**src/rtl/mar_pkg.sv**
```systemverilog
// Shared types and default sizing for the sequencing memory address register.
package mar_pkg;
  localparam int WIDTH_DEF    = 16;
  localparam int STRIDE_W_DEF = 4;
  localparam int LEN_W_DEF    = 8;

  typedef enum logic {
    IDLE  = 1'b0,
    BURST = 1'b1
  } state_t;
endpackage

```
**src/rtl/mar_seq_if.sv**
```systemverilog
// Control-unit <-> address register bus; window ports exist only with MAR_BOUNDS_EN.
interface mar_seq_if #(
  parameter int WIDTH    = 16,
  parameter int STRIDE_W = 4,
  parameter int LEN_W    = 8
);
  logic                enI;
  logic [WIDTH-1:0]    data_in;
  logic                inc_en;
  logic [STRIDE_W-1:0] stride;
  logic                burst_start;
  logic [LEN_W-1:0]    burst_len;
  logic [WIDTH-1:0]    data_out;
  logic                burst_busy;
  logic                burst_done;
`ifdef MAR_BOUNDS_EN
  logic [WIDTH-1:0]    win_base;
  logic [WIDTH-1:0]    win_limit;
  logic                bound_err;
`endif

  modport master (
    output enI, data_in, inc_en, stride, burst_start, burst_len,
`ifdef MAR_BOUNDS_EN
    output win_base, win_limit,
    input  bound_err,
`endif
    input  data_out, burst_busy, burst_done
  );

  modport slave (
    input  enI, data_in, inc_en, stride, burst_start, burst_len,
`ifdef MAR_BOUNDS_EN
    input  win_base, win_limit,
    output bound_err,
`endif
    output data_out, burst_busy, burst_done
  );
endinterface

```
**src/rtl/mar_burst_ctrl.sv**
```systemverilog
// Burst FSM: length counter, busy level and registered one-cycle done pulse.
module mar_burst_ctrl
  import mar_pkg::*;
#(
  parameter int LEN_W = 8
) (
  input  logic             clk,
  input  logic             reset,
  input  logic             load,
  input  logic             start,
  input  logic [LEN_W-1:0] len,
  output logic             busy,
  output logic             done,
  output logic             step,
  output logic             capture
);
  state_t           state_q, state_d;
  logic [LEN_W-1:0] count_q, count_d;
  logic             done_q, done_d;

  always_ff @(posedge clk or negedge reset) begin
    if (!reset) begin
      state_q <= IDLE;
      count_q <= '0;
      done_q  <= 1'b0;
    end else begin
      state_q <= state_d;
      count_q <= count_d;
      done_q  <= done_d;
    end
  end

  // A load aborts everything, including a done that would otherwise fire this edge.
  always_comb begin
    state_d = state_q;
    count_d = count_q;
    done_d  = 1'b0;
    capture = 1'b0;
    if (load) begin
      state_d = IDLE;
      count_d = '0;
    end else if (state_q == BURST) begin
      count_d = count_q - LEN_W'(1);
      if (count_q == LEN_W'(1)) begin
        state_d = IDLE;
        done_d  = 1'b1;
      end
    end else if (start) begin
      if (len != '0) begin
        capture = 1'b1;
        count_d = len;
        state_d = BURST;
      end else begin
        done_d = 1'b1;
      end
    end
  end

  assign busy = (state_q == BURST);
  assign step = (state_q == BURST) && !load;
  assign done = done_q;
endmodule

```
**src/rtl/mar_seq.sv**
```systemverilog
// Memory address register with load, stride increment and autonomous bursts.
// MAR_BOUNDS_EN adds a base/limit window that redirects overruns to win_base.
module mar_seq
  import mar_pkg::*;
#(
  parameter int WIDTH    = WIDTH_DEF,
  parameter int STRIDE_W = STRIDE_W_DEF,
  parameter int LEN_W    = LEN_W_DEF
) (
  input  logic    clk,
  input  logic    reset,
  mar_seq_if.slave bus
);
  logic [WIDTH-1:0]    addr_q;
  logic [STRIDE_W-1:0] stride_q;
  logic [STRIDE_W-1:0] step_val;
  logic [WIDTH-1:0]    addr_inc;
  logic                busy, step, capture, do_inc;

  mar_burst_ctrl #(.LEN_W(LEN_W)) u_ctrl (
    .clk     (clk),
    .reset   (reset),
    .load    (bus.enI),
    .start   (bus.burst_start),
    .len     (bus.burst_len),
    .busy    (busy),
    .done    (bus.burst_done),
    .step    (step),
    .capture (capture)
  );

  // Single increments are only honoured in IDLE and lose to a burst_start.
  assign do_inc   = !bus.enI && (step || (!busy && !bus.burst_start && bus.inc_en));
  assign step_val = busy ? stride_q : bus.stride;

`ifdef MAR_BOUNDS_EN
  logic [WIDTH:0] sum;
  logic           over;
  logic           err_q;

  // Compare on WIDTH+1 bits so a carry out also counts as an overrun.
  assign sum      = {1'b0, addr_q} + (WIDTH+1)'(step_val);
  assign over     = sum > {1'b0, bus.win_limit};
  assign addr_inc = over ? bus.win_base : sum[WIDTH-1:0];

  always_ff @(posedge clk or negedge reset) begin
    if (!reset) begin
      err_q <= 1'b0;
    end else if (bus.enI) begin
      err_q <= 1'b0;
    end else if (do_inc && over) begin
      err_q <= 1'b1;
    end
  end

  assign bus.bound_err = err_q;
`else
  assign addr_inc = addr_q + WIDTH'(step_val);
`endif

  always_ff @(posedge clk or negedge reset) begin
    if (!reset) begin
      addr_q   <= '0;
      stride_q <= '0;
    end else begin
      if (bus.enI) begin
        addr_q <= bus.data_in;
      end else if (do_inc) begin
        addr_q <= addr_inc;
      end
      if (capture) begin
        stride_q <= bus.stride;
      end
    end
  end

  assign bus.data_out   = addr_q;
  assign bus.burst_busy = busy;
endmodule

```
**src/flat_wrapper.sv**
```systemverilog
// flat-port wrapper written by rule: the top's interface ports become plain ports
module mar_seq_flat import mar_pkg::*;
#(
  parameter int WIDTH    = WIDTH_DEF,
  parameter int STRIDE_W = STRIDE_W_DEF,
  parameter int LEN_W    = LEN_W_DEF
)
  (clk, reset, bus_enI, bus_data_in, bus_inc_en, bus_stride, bus_burst_start, bus_burst_len, bus_data_out, bus_burst_busy, bus_burst_done);
  mar_seq_if #(.WIDTH(WIDTH), .STRIDE_W(STRIDE_W), .LEN_W(LEN_W)) bus_i ();
  input  logic clk;
  input  logic reset;
  input wire logic [$bits(bus_i.enI)-1:0] bus_enI;
  input wire logic [$bits(bus_i.data_in)-1:0] bus_data_in;
  input wire logic [$bits(bus_i.inc_en)-1:0] bus_inc_en;
  input wire logic [$bits(bus_i.stride)-1:0] bus_stride;
  input wire logic [$bits(bus_i.burst_start)-1:0] bus_burst_start;
  input wire logic [$bits(bus_i.burst_len)-1:0] bus_burst_len;
  output wire logic [$bits(bus_i.data_out)-1:0] bus_data_out;
  output wire logic [$bits(bus_i.burst_busy)-1:0] bus_burst_busy;
  output wire logic [$bits(bus_i.burst_done)-1:0] bus_burst_done;
  assign bus_i.enI = bus_enI;
  assign bus_i.data_in = bus_data_in;
  assign bus_i.inc_en = bus_inc_en;
  assign bus_i.stride = bus_stride;
  assign bus_i.burst_start = bus_burst_start;
  assign bus_i.burst_len = bus_burst_len;
  assign bus_data_out = bus_i.data_out;
  assign bus_burst_busy = bus_i.burst_busy;
  assign bus_burst_done = bus_i.burst_done;
  mar_seq #(.WIDTH(WIDTH), .STRIDE_W(STRIDE_W), .LEN_W(LEN_W)) u_core (.clk(clk), .reset(reset), .bus(bus_i));
endmodule
```
**config.mk**
```make
export PLATFORM = ihp-sg13g2
export DESIGN_NAME = mar_seq_flat
export DESIGN_NICKNAME = d
export VERILOG_FILES = /design/src/rtl/mar_pkg.sv /design/src/rtl/mar_seq_if.sv /design/src/rtl/mar_burst_ctrl.sv /design/src/rtl/mar_seq.sv /design/src/flat_wrapper.sv
export SDC_FILE = /design/constraint.sdc
export NUM_CORES = 1
export LEC_CHECK = 0
export BUFFER_PORTS_ARGS = -buffer_cell sg13g2_buf_4
export CORE_ASPECT_RATIO = 0.8
export CORE_UTILIZATION = 54
export CTS_CLUSTER_SIZE = 7
export DETAILED_ROUTE_END_ITERATION = 12
export HOLD_SLACK_MARGIN = 0.1
export PLACE_DENSITY_LB_ADDON = 0.05
export SYNTH_ARGS = -nofsm -noshare
export SYNTH_HDL_FRONTEND = slang
export SYNTH_SLANG_ARGS = --single-unit
```
**constraint.sdc**
```tcl
create_clock -name clk -period 2.1 [get_ports clk]
set_input_delay 0 -clock clk [delete_from_list [all_inputs] [get_ports clk]]
set_output_delay 0 -clock clk [all_outputs]
set_load 0.005 [all_outputs]
```
==> results of run 1 <==
state kept, by name, indices dropped and copies added (netlist names):
signal,flops
u_core.bus.data_out,16
u_core.stride_q,4
u_core.u_ctrl.busy,1
u_core.u_ctrl.count_q,8
u_core.u_ctrl.done,1
critical path, delay by kind of cell, from the launching register on:
| kind | cells | cell delay, ns |
|---|---|---|
| flops | 1 | 0.28 |
| buf+inv | 1 | 0.37 |
| simple gates | 3 | 0.44 |
| compound gates | 3 | 0.43 |
| mux | 1 | 0.20 |
kinds of logic after synthesis:
| group | Yosys count | synth area share (%) |
|---|---|---|
| simple gates | 96 | 25.2 |
| compound gates | 49 | 15.2 |
| mux | 14 | 7.68 |
| xor+xnor | 11 | 4.79 |
| flops | 30 | 44.1 |
| buf+inv | 13 | 3.00 |
layer usage:
layer / vias to the layer above / track usage (%) / part of all wire (%)
Metal4: 2 / 0.0758 / 3.2
Metal1: 988 / - / -
Metal2: 830 / 22.7 / 54
Metal5: - / 0 / 0.45
Metal3: 43 / 13.1 / 43
how the worst max path moves through the flow:
stage,from,endpoint,slack (ns)
4_1_cts,u_core.u_ctrl.busy,u_core.bus.data_out[15],0.31
3_5_place_dp,u_core.u_ctrl.busy,u_core.bus.data_out[8],0.39
5_1_grt,u_core.u_ctrl.busy,u_core.bus.data_out[15],0.16
6_report,u_core.u_ctrl.busy,u_core.bus.data_out[15],0.28
3_3_place_gp,u_core.u_ctrl.busy,u_core.bus.data_out[8],0.47
2_1_floorplan,u_core.u_ctrl.busy,u_core.bus.data_out[8],0.56
through the flow:
| step | setup slack, ns | utilization (%) | cell area, sq um | std cells |
|---|---|---|---|---|
| after floorplan | 0.560 | - | 3330 | 213 |
| after global placement | 0.469 | 69.0 | 4100 | 271 |
| after detailed placement | 0.389 | 69.0 | 4100 | 271 |
| after CTS | 0.307 | 81.2 | 4830 | 318 |
| after global routing | 0.157 | 81.2 | 4830 | 318 |
| final | 0.278 | 81.2 | 4830 | 318 |
cells in the final DEF (no fill, tap or decap), types with 8 or more instances in the layout:
cell type | Yosys | layout
buf_4 | 0 | 59
dlygate4sd3_1 | 0 | 36
dfrbpq_1 | 30 | 30
nor2_1 | 23 | 23
a21oi_1 | 22 | 22
nand2_1 | 18 | 18
buf_1 | 6 | 15
mux2_1 | 13 | 13
o21ai_1 | 13 | 13
nor2b_1 | 10 | 10
inv_1 | 6 | 8
nand2b_1 | 8 | 8
power groups by stage:
stage	Combinational [mW]	Clock (mW)	Sequential [mW]
2_1_floorplan	0.193	0	0.909
3_3_place_gp	0.321	0	0.926
3_5_place_dp	0.325	0	0.927
4_1_cts	0.377	0.306	0.920
5_1_grt	0.417	0.329	0.929
6_report	0.379	0.299	0.920
cell type report:
| class | instances | area share [%] |
|---|---|---|
| repair buffers | 101 | 29.5 |
| clock inverters | 2 | 0.225 |
| clock buffers | 9 | 2.71 |
| flip-flops and latches | 30 | 30.4 |
| multi-input cells | 170 | 36.5 |
| inverters | 6 | 0.676 |
==> flow_summary.toml, run 1 <==
[hold_path]
holdPathEnd = "u_core.bus.data_out[14]"
hp-start = "bus_enI"
hold_class = "input port to register"
min_path_cells = 3

[grt]
grt_pass1_wl_um = 12300
overflow = 0
grt_max_degree = 9
antenna_found_initial = 0
grt_use_total_pct = 8.59
grt_pass1_vias = 1980

[route]
drtAntennaViolNets = 0
firstDrtPassIters = 4
drtIter0Drc = 115
wl_metal4_um = 240
vias = 1863
wl_per_cell_um = 23.9
viasPerCell = 5.86
metal3_length_um = 3250
wl_metal2_um = 4070
drcViolationCount = 0
routed_wl_um = 7600

[critical_path]
cpPeakStageDelay_ns = 0.37
reg2reg_setup_slack_ns = 0.28
startpoint_type = "register"
rr_worst_depth = 8
critical_path_arrival_ns = 1.93
crit_top_cell = "a21oi_1"
r2r_end = "u_core.bus.data_out[15]"
cp-end-kind = "register"
crit_chain = "mux2_1 > a21oi_2 > or4_1 > a21oi_1 > nand4_1 > a21oi_1 > nor2_1 > dlygate4sd3_1"
path_class = "register to register"
cp.required_ns = 2.21
slowest_stage = "dlygate4sd3_1"
critPathMaxFanout = 8
worstReg2RegStart = "u_core.u_ctrl.busy"

[sta]
fin_crit_ns = 1.82
fin_skew_ns = 0.00658
whs_ns = 0.116
grt_setup_unrepaired = "false"
tightest_slew_ns = 0.385
setup_violations = 0
finalCritPeriodShare_pct = 86.8
timing.final.max_slew_violations = 0
fin_tns_setup_ns = 0
relSlewSlack_pct = 84.6
final_hold_viol_count = 0
fmax_mhz = 549
drv_fanout = 0

[yosys]
synthCells = 213
ys_warn_count = 1
synth.distinct_cells = 28
syn_avg_cell_area_sq_um = 15.6
synth_flop_cell = "dfrbpq_1"
netlist_top_cells_area = "dfrbpq_1, mux2_1, a21oi_1, nor2_1, nand2_1"
ys_ff_latch = 30
synth_top_area_cell = "dfrbpq_1"
ys_top_cells_by_count = "dfrbpq_1, nor2_1, a21oi_1, nand2_1"
yosysMostFrequentCell = "dfrbpq_1"
synth_fp_nets = 246
synth_top_cell_area_share_pct = 44.1
synth-seq-area-share_pct = 44.1
syn_area_sq_mm = 0.00333

[floorplanning]
die-area_sq_mm = 0.0129
start_util_pct = 56.0
rows = 18
pin_count = 51
die_w_um = 123
core_sq_mm = 0.00594
tap_cells = 0
die_h_um = 105

[cts]
cts-root-buf = "buf_4"
clk_latency_ns = 0.22
cts_max_level = 3
cts_max_path_buffers = 2
cts_tree = "built"
postCtsSetupRepairBufs = 0
clock_sinks = 30
cts_hold_buf = 36
cts-resized-gates = 0
clkSlewWorstSetupHoldPaths_ns = 0.04
cts_buffers = 9

[cells_and_area]
drive_gt1_share_pct = 19.2
syn2layout_area_growth_pct = 44.9
multiInputGateArea_sq_mm = 0.00176
antenna_cells = 0
seqCellArea_sq_mm = 0.00147
nFillCells = 248
layout.nets = 351

[power_and_ir_drop]
vdd_drop_max_uv = 3470
leakage_nw = 110
power_frac_comb_pct = 23.7
pwr-share-seq_pct = 57.6
power.internal_mw = 1.25
switching_share_pct = 21.8
power.density_cell_area_mw_per_mm2 = 331
power.share.clock_pct = 18.7
power_mw = 1.60
switchingPower_mw = 0.349

[place]
globalplace.congestion = 0.509
place_hpwl_um = 5490
io_buffers = 50

[job]
maxCapViolations = 0

[outcome]
status = "completed"
Power figures use the tool's default switching activity.
==> inputs of run 2 (changes only) <==
CORE_UTILIZATION = 49   (was 54)
REMOVE_ABC_BUFFERS = 1   (was not set)
SKIP_LAST_GASP = 1   (was not set)
clock period = 1.6 ns   (was 2.1 ns; I/O delays follow)
==> flow_summary.toml, run 2 (same netlist as run 1, synthesis figures left out) <==
[power_and_ir_drop]
power.internal_mw = 1.64
pwr-share-seq_pct = 57.4
power.density_cell_area_mw_per_mm2 = 429
switchingPower_mw = 0.459
power_mw = 2.10
switching_share_pct = 21.9
power_frac_comb_pct = 23.9
power.share.clock_pct = 18.7
leakage_nw = 146
vdd_drop_max_uv = 4750

[route]
viasPerCell = 5.81
routed_wl_um = 7470
wl_per_cell_um = 23.1
drtIter0Drc = 120
drtAntennaViolNets = 0
firstDrtPassIters = 4
vias = 1878
drcViolationCount = 0

[critical_path]
cp-end-kind = "register"
critPathMaxFanout = 5
critical_path_arrival_ns = 1.60
crit_chain = "dlygate4sd3_1 > buf_4 > nor4_1 > a21oi_2 > buf_1 > nor2b_1 > a21oi_1 > dlygate4sd3_1 > a21oi_1"
worstReg2RegStart = "u_core.u_ctrl.busy"
cp.required_ns = 1.70
r2r_end = "u_core.bus.data_out[8]"
startpoint_type = "input port"
crit_end = "u_core.u_ctrl.count_q[2]"
slowest_stage = "dlygate4sd3_1"
path_class = "input port to register"
cpPeakStageDelay_ns = 0.39
reg2reg_setup_slack_ns = 0.13
rr_worst_depth = 9
startpoint = "bus_burst_len[6]"

[place]
globalplace.congestion = 0.531
io_buffers = 50
place_hpwl_um = 5580
dpl.cell_count = 275

[cells_and_area]
seqCellArea_sq_mm = 0.00147
drive_gt1_share_pct = 20.7
mostFrequentLayoutCell = "buf_4"
stdcell_count = 323
nFillCells = 306
multiInputGateArea_sq_mm = 0.00178
final_cell_mix = "buf_4, dlygate4sd3_1, dfrbpq_1"
antenna_cells = 0
fin_util_pct = 74.2
syn2layout_area_growth_pct = 46.7
layout.nets = 356
largest_register_ffs = 16

[hold_path]
hold_class = "input port to register"

[floorplanning]
tap_cells = 0
start_util_pct = 50.6
die-area_sq_mm = 0.0138
rows = 19
die_w_um = 127
core_sq_mm = 0.00658
die_h_um = 109
pin_count = 51

[grt]
overflow = 0
grt_max_degree = 9
grt_pass1_wl_um = 12200
antenna_found_initial = 0
grt_pass1_vias = 1998
grt_use_total_pct = 7.90

[cts]
cts_buffers = 9
clkSlewWorstSetupHoldPaths_ns = 0.04
clk_latency_ns = 0.22
cts-root-buf = "buf_4"
cts_max_level = 3
clock_sinks = 30
cts_tree = "built"
cts_max_path_buffers = 2

[sta]
relSlewSlack_pct = 87.4
fmax_mhz = 665
drv_fanout = 0
final_hold_viol_count = 0
grt_setup_unrepaired = "false"
fin_skew_ns = 0.00642
whs_ns = 0.162
finalCritPeriodShare_pct = 94.0
setup_violations = 0
tightest_slew_ns = 0.315
fin_crit_ns = 1.50
timing.final.max_slew_violations = 0

[outcome]
status = "completed"

[job]
maxCapViolations = 0
-- run 2: cell types whose count changed in the layout (fill, tap and decap cells not counted), sizes merged --
cell,before,now
buf,74,79
-- run 2: worst min path at each step --
stage	from	to	slack (ns)	depth (start not counted)
4_1_cts	bus_inc_en	u_core.bus.data_out[4]	0.15	5
5_1_grt	bus_inc_en	u_core.bus.data_out[4]	0.18	5
2_1_floorplan	bus_enI	u_core.u_ctrl.done	0.05	1
3_3_place_gp	bus_data_in[6]	u_core.bus.data_out[6]	0.17	3
3_5_place_dp	bus_data_in[7]	u_core.bus.data_out[7]	0.17	3
6_report	bus_inc_en	u_core.bus.data_out[4]	0.16	5
-- run 2: power by group through the flow --
stage	combinational [mW]	sequential (mW)	clock (mW)
2_1_floorplan	0.238	1.20	0
3_3_place_gp	0.432	1.21	0
3_5_place_dp	0.439	1.21	0
4_1_cts	0.498	1.20	0.398
5_1_grt	0.551	1.22	0.441
6_report	0.501	1.20	0.393
-- run 2: metal layers --
| metal | wire length (um) | track usage [%] | vias to the layer above |
|---|---|---|---|
| Metal5 | 0 | 0 | - |
| Metal4 | 217 | 0 | 0 |
| Metal3 | 3460 | 13.6 | 33 |
| Metal2 | 3790 | 18.5 | 844 |
| Metal1 | - | - | 1001 |
-- run 2: what timing repair did --
action / CTS / global route
hold buffers: 36 / 0
setup buffers: 0 / 1
gates resized for setup: 1 / 5
setup endpoints to repair: 1 / 10
endpoints found under the hold margin: 32 / 0
cloned: 0 / 0
pin swaps: 0 / 2
-- run 2: cell type report --
cell class	instances	share of cell area [%]
inverters	6	0.668
clock inverters	2	0.223
clock buffers	9	2.67
multi-input cells	170	36.4
repair buffers	106	29.9
flip-flops and latches	30	30.1
-- run 2: per-stage QoR --
| stage | cell area (sq um) | setup TNS, ns | setup WS [ns] |
|---|---|---|---|
| 6_report | 4890 | 0 | 0.0952 |
| 5_1_grt | 4890 | 0 | 0.00241 |
| 4_1_cts | 4860 | 0 | 0.0189 |
| 3_5_place_dp | 4130 | 0 | 0.0138 |
| 3_3_place_gp | 4130 | 0 | 0.0596 |
| 2_1_floorplan | 3260 | -0.123 | -0.0887 |
-- run 2: worst max-delay path: cells and delay by family --
family / cells / cell delay, ns
AO/OA/AOI/OAI: 3 / 0.28
buffers and inverters: 4 / 0.99
AND/OR/NAND/NOR: 2 / 0.34
==> inputs of run 3 (changes only) <==
ABC_AREA = 1   (was not set)
CELL_PAD_IN_SITES_DETAIL_PLACEMENT = 0   (was not set)
CELL_PAD_IN_SITES_GLOBAL_PLACEMENT = 2   (was not set)
CORE_UTILIZATION = 33   (was 49)
clock period = 1.45 ns   (was 1.6 ns; I/O delays follow)
==> flow_summary.toml, run 3 <==
[floorplanning]
tap_cells = 0
rows = 23
start_util_pct = 34.2
core_sq_mm = 0.00972
die_w_um = 147
die_h_um = 125
pin_count = 51
die-area_sq_mm = 0.0184

[yosys]
syn_area_sq_mm = 0.00333
synth.distinct_cells = 27
synthSimpleGateAreaFrac_pct = 18.1
synth_top_cell_area_share_pct = 44.2
netlist_top_cells_area = "dfrbpq_1, o21ai_1, nand2_1, xnor2_1, inv_1"
yosysMostFrequentCell = "o21ai_1"
ys_ff_latch = 30
synth_mux_area_share_pct = 1.09
ys_top_cells_by_count = "o21ai_1, inv_1, dfrbpq_1, nand2_1, a21oi_1"
synthXorXnorAreaFrac_pct = 5.67
synth_comb_area_leader = "compound AO/OA/AOI/OAI gates"
synth_top_area_cell = "dfrbpq_1"
synth-seq-area-share_pct = 44.2
synthCells = 231
synth_compound_area_share_pct = 22.4
synth_flop_cell = "dfrbpq_1"
syn_avg_cell_area_sq_um = 14.4
ys_warn_count = 1

[critical_path]
crit_end = "u_core.bus.data_out[13]"
critical_path_arrival_ns = 1.83
cp.required_ns = 1.54
cpPeakStageDelay_ns = 0.19
critPathMaxFanout = 8
rr_worst_depth = 19
startpoint_type = "register"
slowest_stage = "dfrbpq_2"
worstReg2RegStart = "u_core.u_ctrl.busy"
path_class = "register to register"
startpoint = "u_core.u_ctrl.busy"
reg2reg_setup_slack_ns = -0.29
r2r_end = "u_core.bus.data_out[13]"
crit_top_cell = "nand2_2"
crit_chain = "buf_8 > inv_8 > nand2_2 > nand2_2 > nand2_2 > o21ai_1 > nand2_1 > nand2_2 > nand2_2 > nand2_2 > nand4_1 > nor3_2 > nand4_1 > buf_2 > inv_1 > a21oi_1 > o21ai_1 > nand2b_1 > o21ai_1"
cp-end-kind = "register"

[place]
placed_area_sq_mm = 0.00428
dp_slack_ns = -0.288
io_buffers = 50
dpl.cell_count = 316
place_hpwl_um = 5990
globalplace.congestion = 0.488

[sta]
finalCritPeriodShare_pct = 120
fin_skew_ns = 0.00609
setup_slack_ns = -0.289
drv_fanout = 0
setup_violations = 8
timing.final.max_slew_violations = 0
fin_crit_ns = 1.74
relSlewSlack_pct = 90.3
grt_setup_unrepaired = "true"
final_hold_viol_count = 0
fmax_mhz = 575
whs_ns = 0.129
tightest_slew_ns = 0.243

[cells_and_area]
fin_util_pct = 51.0
final_cell_mix = "buf_4, o21ai_1, buf_1"
syn2layout_area_growth_pct = 49.1
multiInputGateArea_sq_mm = 0.00159
nFillCells = 594
seqCellArea_sq_mm = 0.00147
antenna_cells = 0
stdcell_count = 360
largest_register_ffs = 16
layout.nets = 393
finalInstanceArea_sq_mm = 0.00496
drive_gt1_share_pct = 21.7
mostFrequentLayoutCell = "buf_4"

[power_and_ir_drop]
power.density_cell_area_mw_per_mm2 = 535
leakage_nw = 329
vdd_drop_max_uv = 6360

[cts]
cts-root-buf = "buf_4"
clkSlewWorstSetupHoldPaths_ns = 0.04
clock_sinks = 30
cts_tree = "built"
cts_max_path_buffers = 2
cts_max_level = 3
cts_buffers = 9
clk_latency_ns = 0.22

[route]
wl_per_cell_um = 21.1
routed_wl_um = 7600
viasPerCell = 5.16
firstDrtPassIters = 4
drtIter0Drc = 60
drtAntennaViolNets = 0
drcViolationCount = 0
vias = 1857

[hold_path]
hold_class = "input port to register"

[outcome]
violations = "negative setup slack"
status = "finished with violations"

[grt]
antenna_found_initial = 0
overflow = 0
grt_max_degree = 9
grt_use_total_pct = 6.09
grt_pass1_vias = 2042
grt_pass1_wl_um = 12600

[job]
maxCapViolations = 0
==> run 3: through the flow <==
stage,power (mW),setup TNS [ns]
floorplan,1.79,-2.52
global placement,2.18,-1.22
detailed placement,2.17,-1.59
CTS,2.68,-1.92
global route,2.83,-3.15
finish,2.65,-1.62
==> run 3: cell families (layout without fill, tap and decap cells) <==
| family | after synthesis | after routing |
|---|---|---|
| AO/OA/AOI/OAI | 76 | 76 |
| AND/OR/NAND/NOR | 71 | 71 |
| buffers and inverters | 39 | 168 |
| flip-flops | 30 | 30 |
| XOR/XNOR | 13 | 13 |
| multiplexers | 2 | 2 |
==> run 3: routing by layer <==
metal   vias up  wire length [um]  track usage (%)
Metal1     1058                 -                -
Metal2      791              3930             14.2
Metal3        8              3630             10.5
Metal4        0                37                0
Metal5        -                 0                0
==> run 3: layout make-up <==
class                   instances  share of cell area, %
clock buffers                   9                   2.63
clock inverters                 2                  0.220
inverters                      32                   3.77
multi-input cells             162                   32.0
flip-flops and latches         30                   29.7
repair buffers                125                   31.7
==> run 3: critical path, delay by kind of cell, from the launching register on <==
kind / cells / cell delay [ns]
compound gates: 4 / 0.30
flops: 1 / 0.19
simple gates: 11 / 0.85
buf+inv: 4 / 0.28
==> run 3: worst min path at each step <==
stage | slack, ns | cells past startpoint | to | start
global route | 0.14 | 5 | u_core.bus.data_out[11] | bus_inc_en
CTS | 0.13 | 5 | u_core.bus.data_out[11] | bus_inc_en
floorplan | 0.1 | 0 | u_core.bus.data_out[0] | reset
detailed placement | 0.18 | 3 | u_core.u_ctrl.done | bus_burst_start
finish | 0.13 | 5 | u_core.bus.data_out[11] | bus_inc_en
global placement | 0.19 | 3 | u_core.stride_q[3] | bus_stride[3]
==> run 3: repair_timing <==
| action | in CTS | in global routing |
|---|---|---|
| endpoints found under the hold margin | 32 | 0 |
| setup buffers | 4 | 2 |
| setup endpoints to repair | 8 | 11 |
| hold buffers | 31 | 0 |
| resized for setup | 3 | 2 |
| pin swaps | 0 | 3 |
==> run 3: report_power, final <==
part | total [mW] | internal, mW | switching (mW)
Combinational | 0.796 | 0.439 | 0.357
Clock | 0.441 | 0.231 | 0.210
Sequential | 1.42 | 1.33 | 0.0875
Total | 2.65 | 2.00 | 0.654
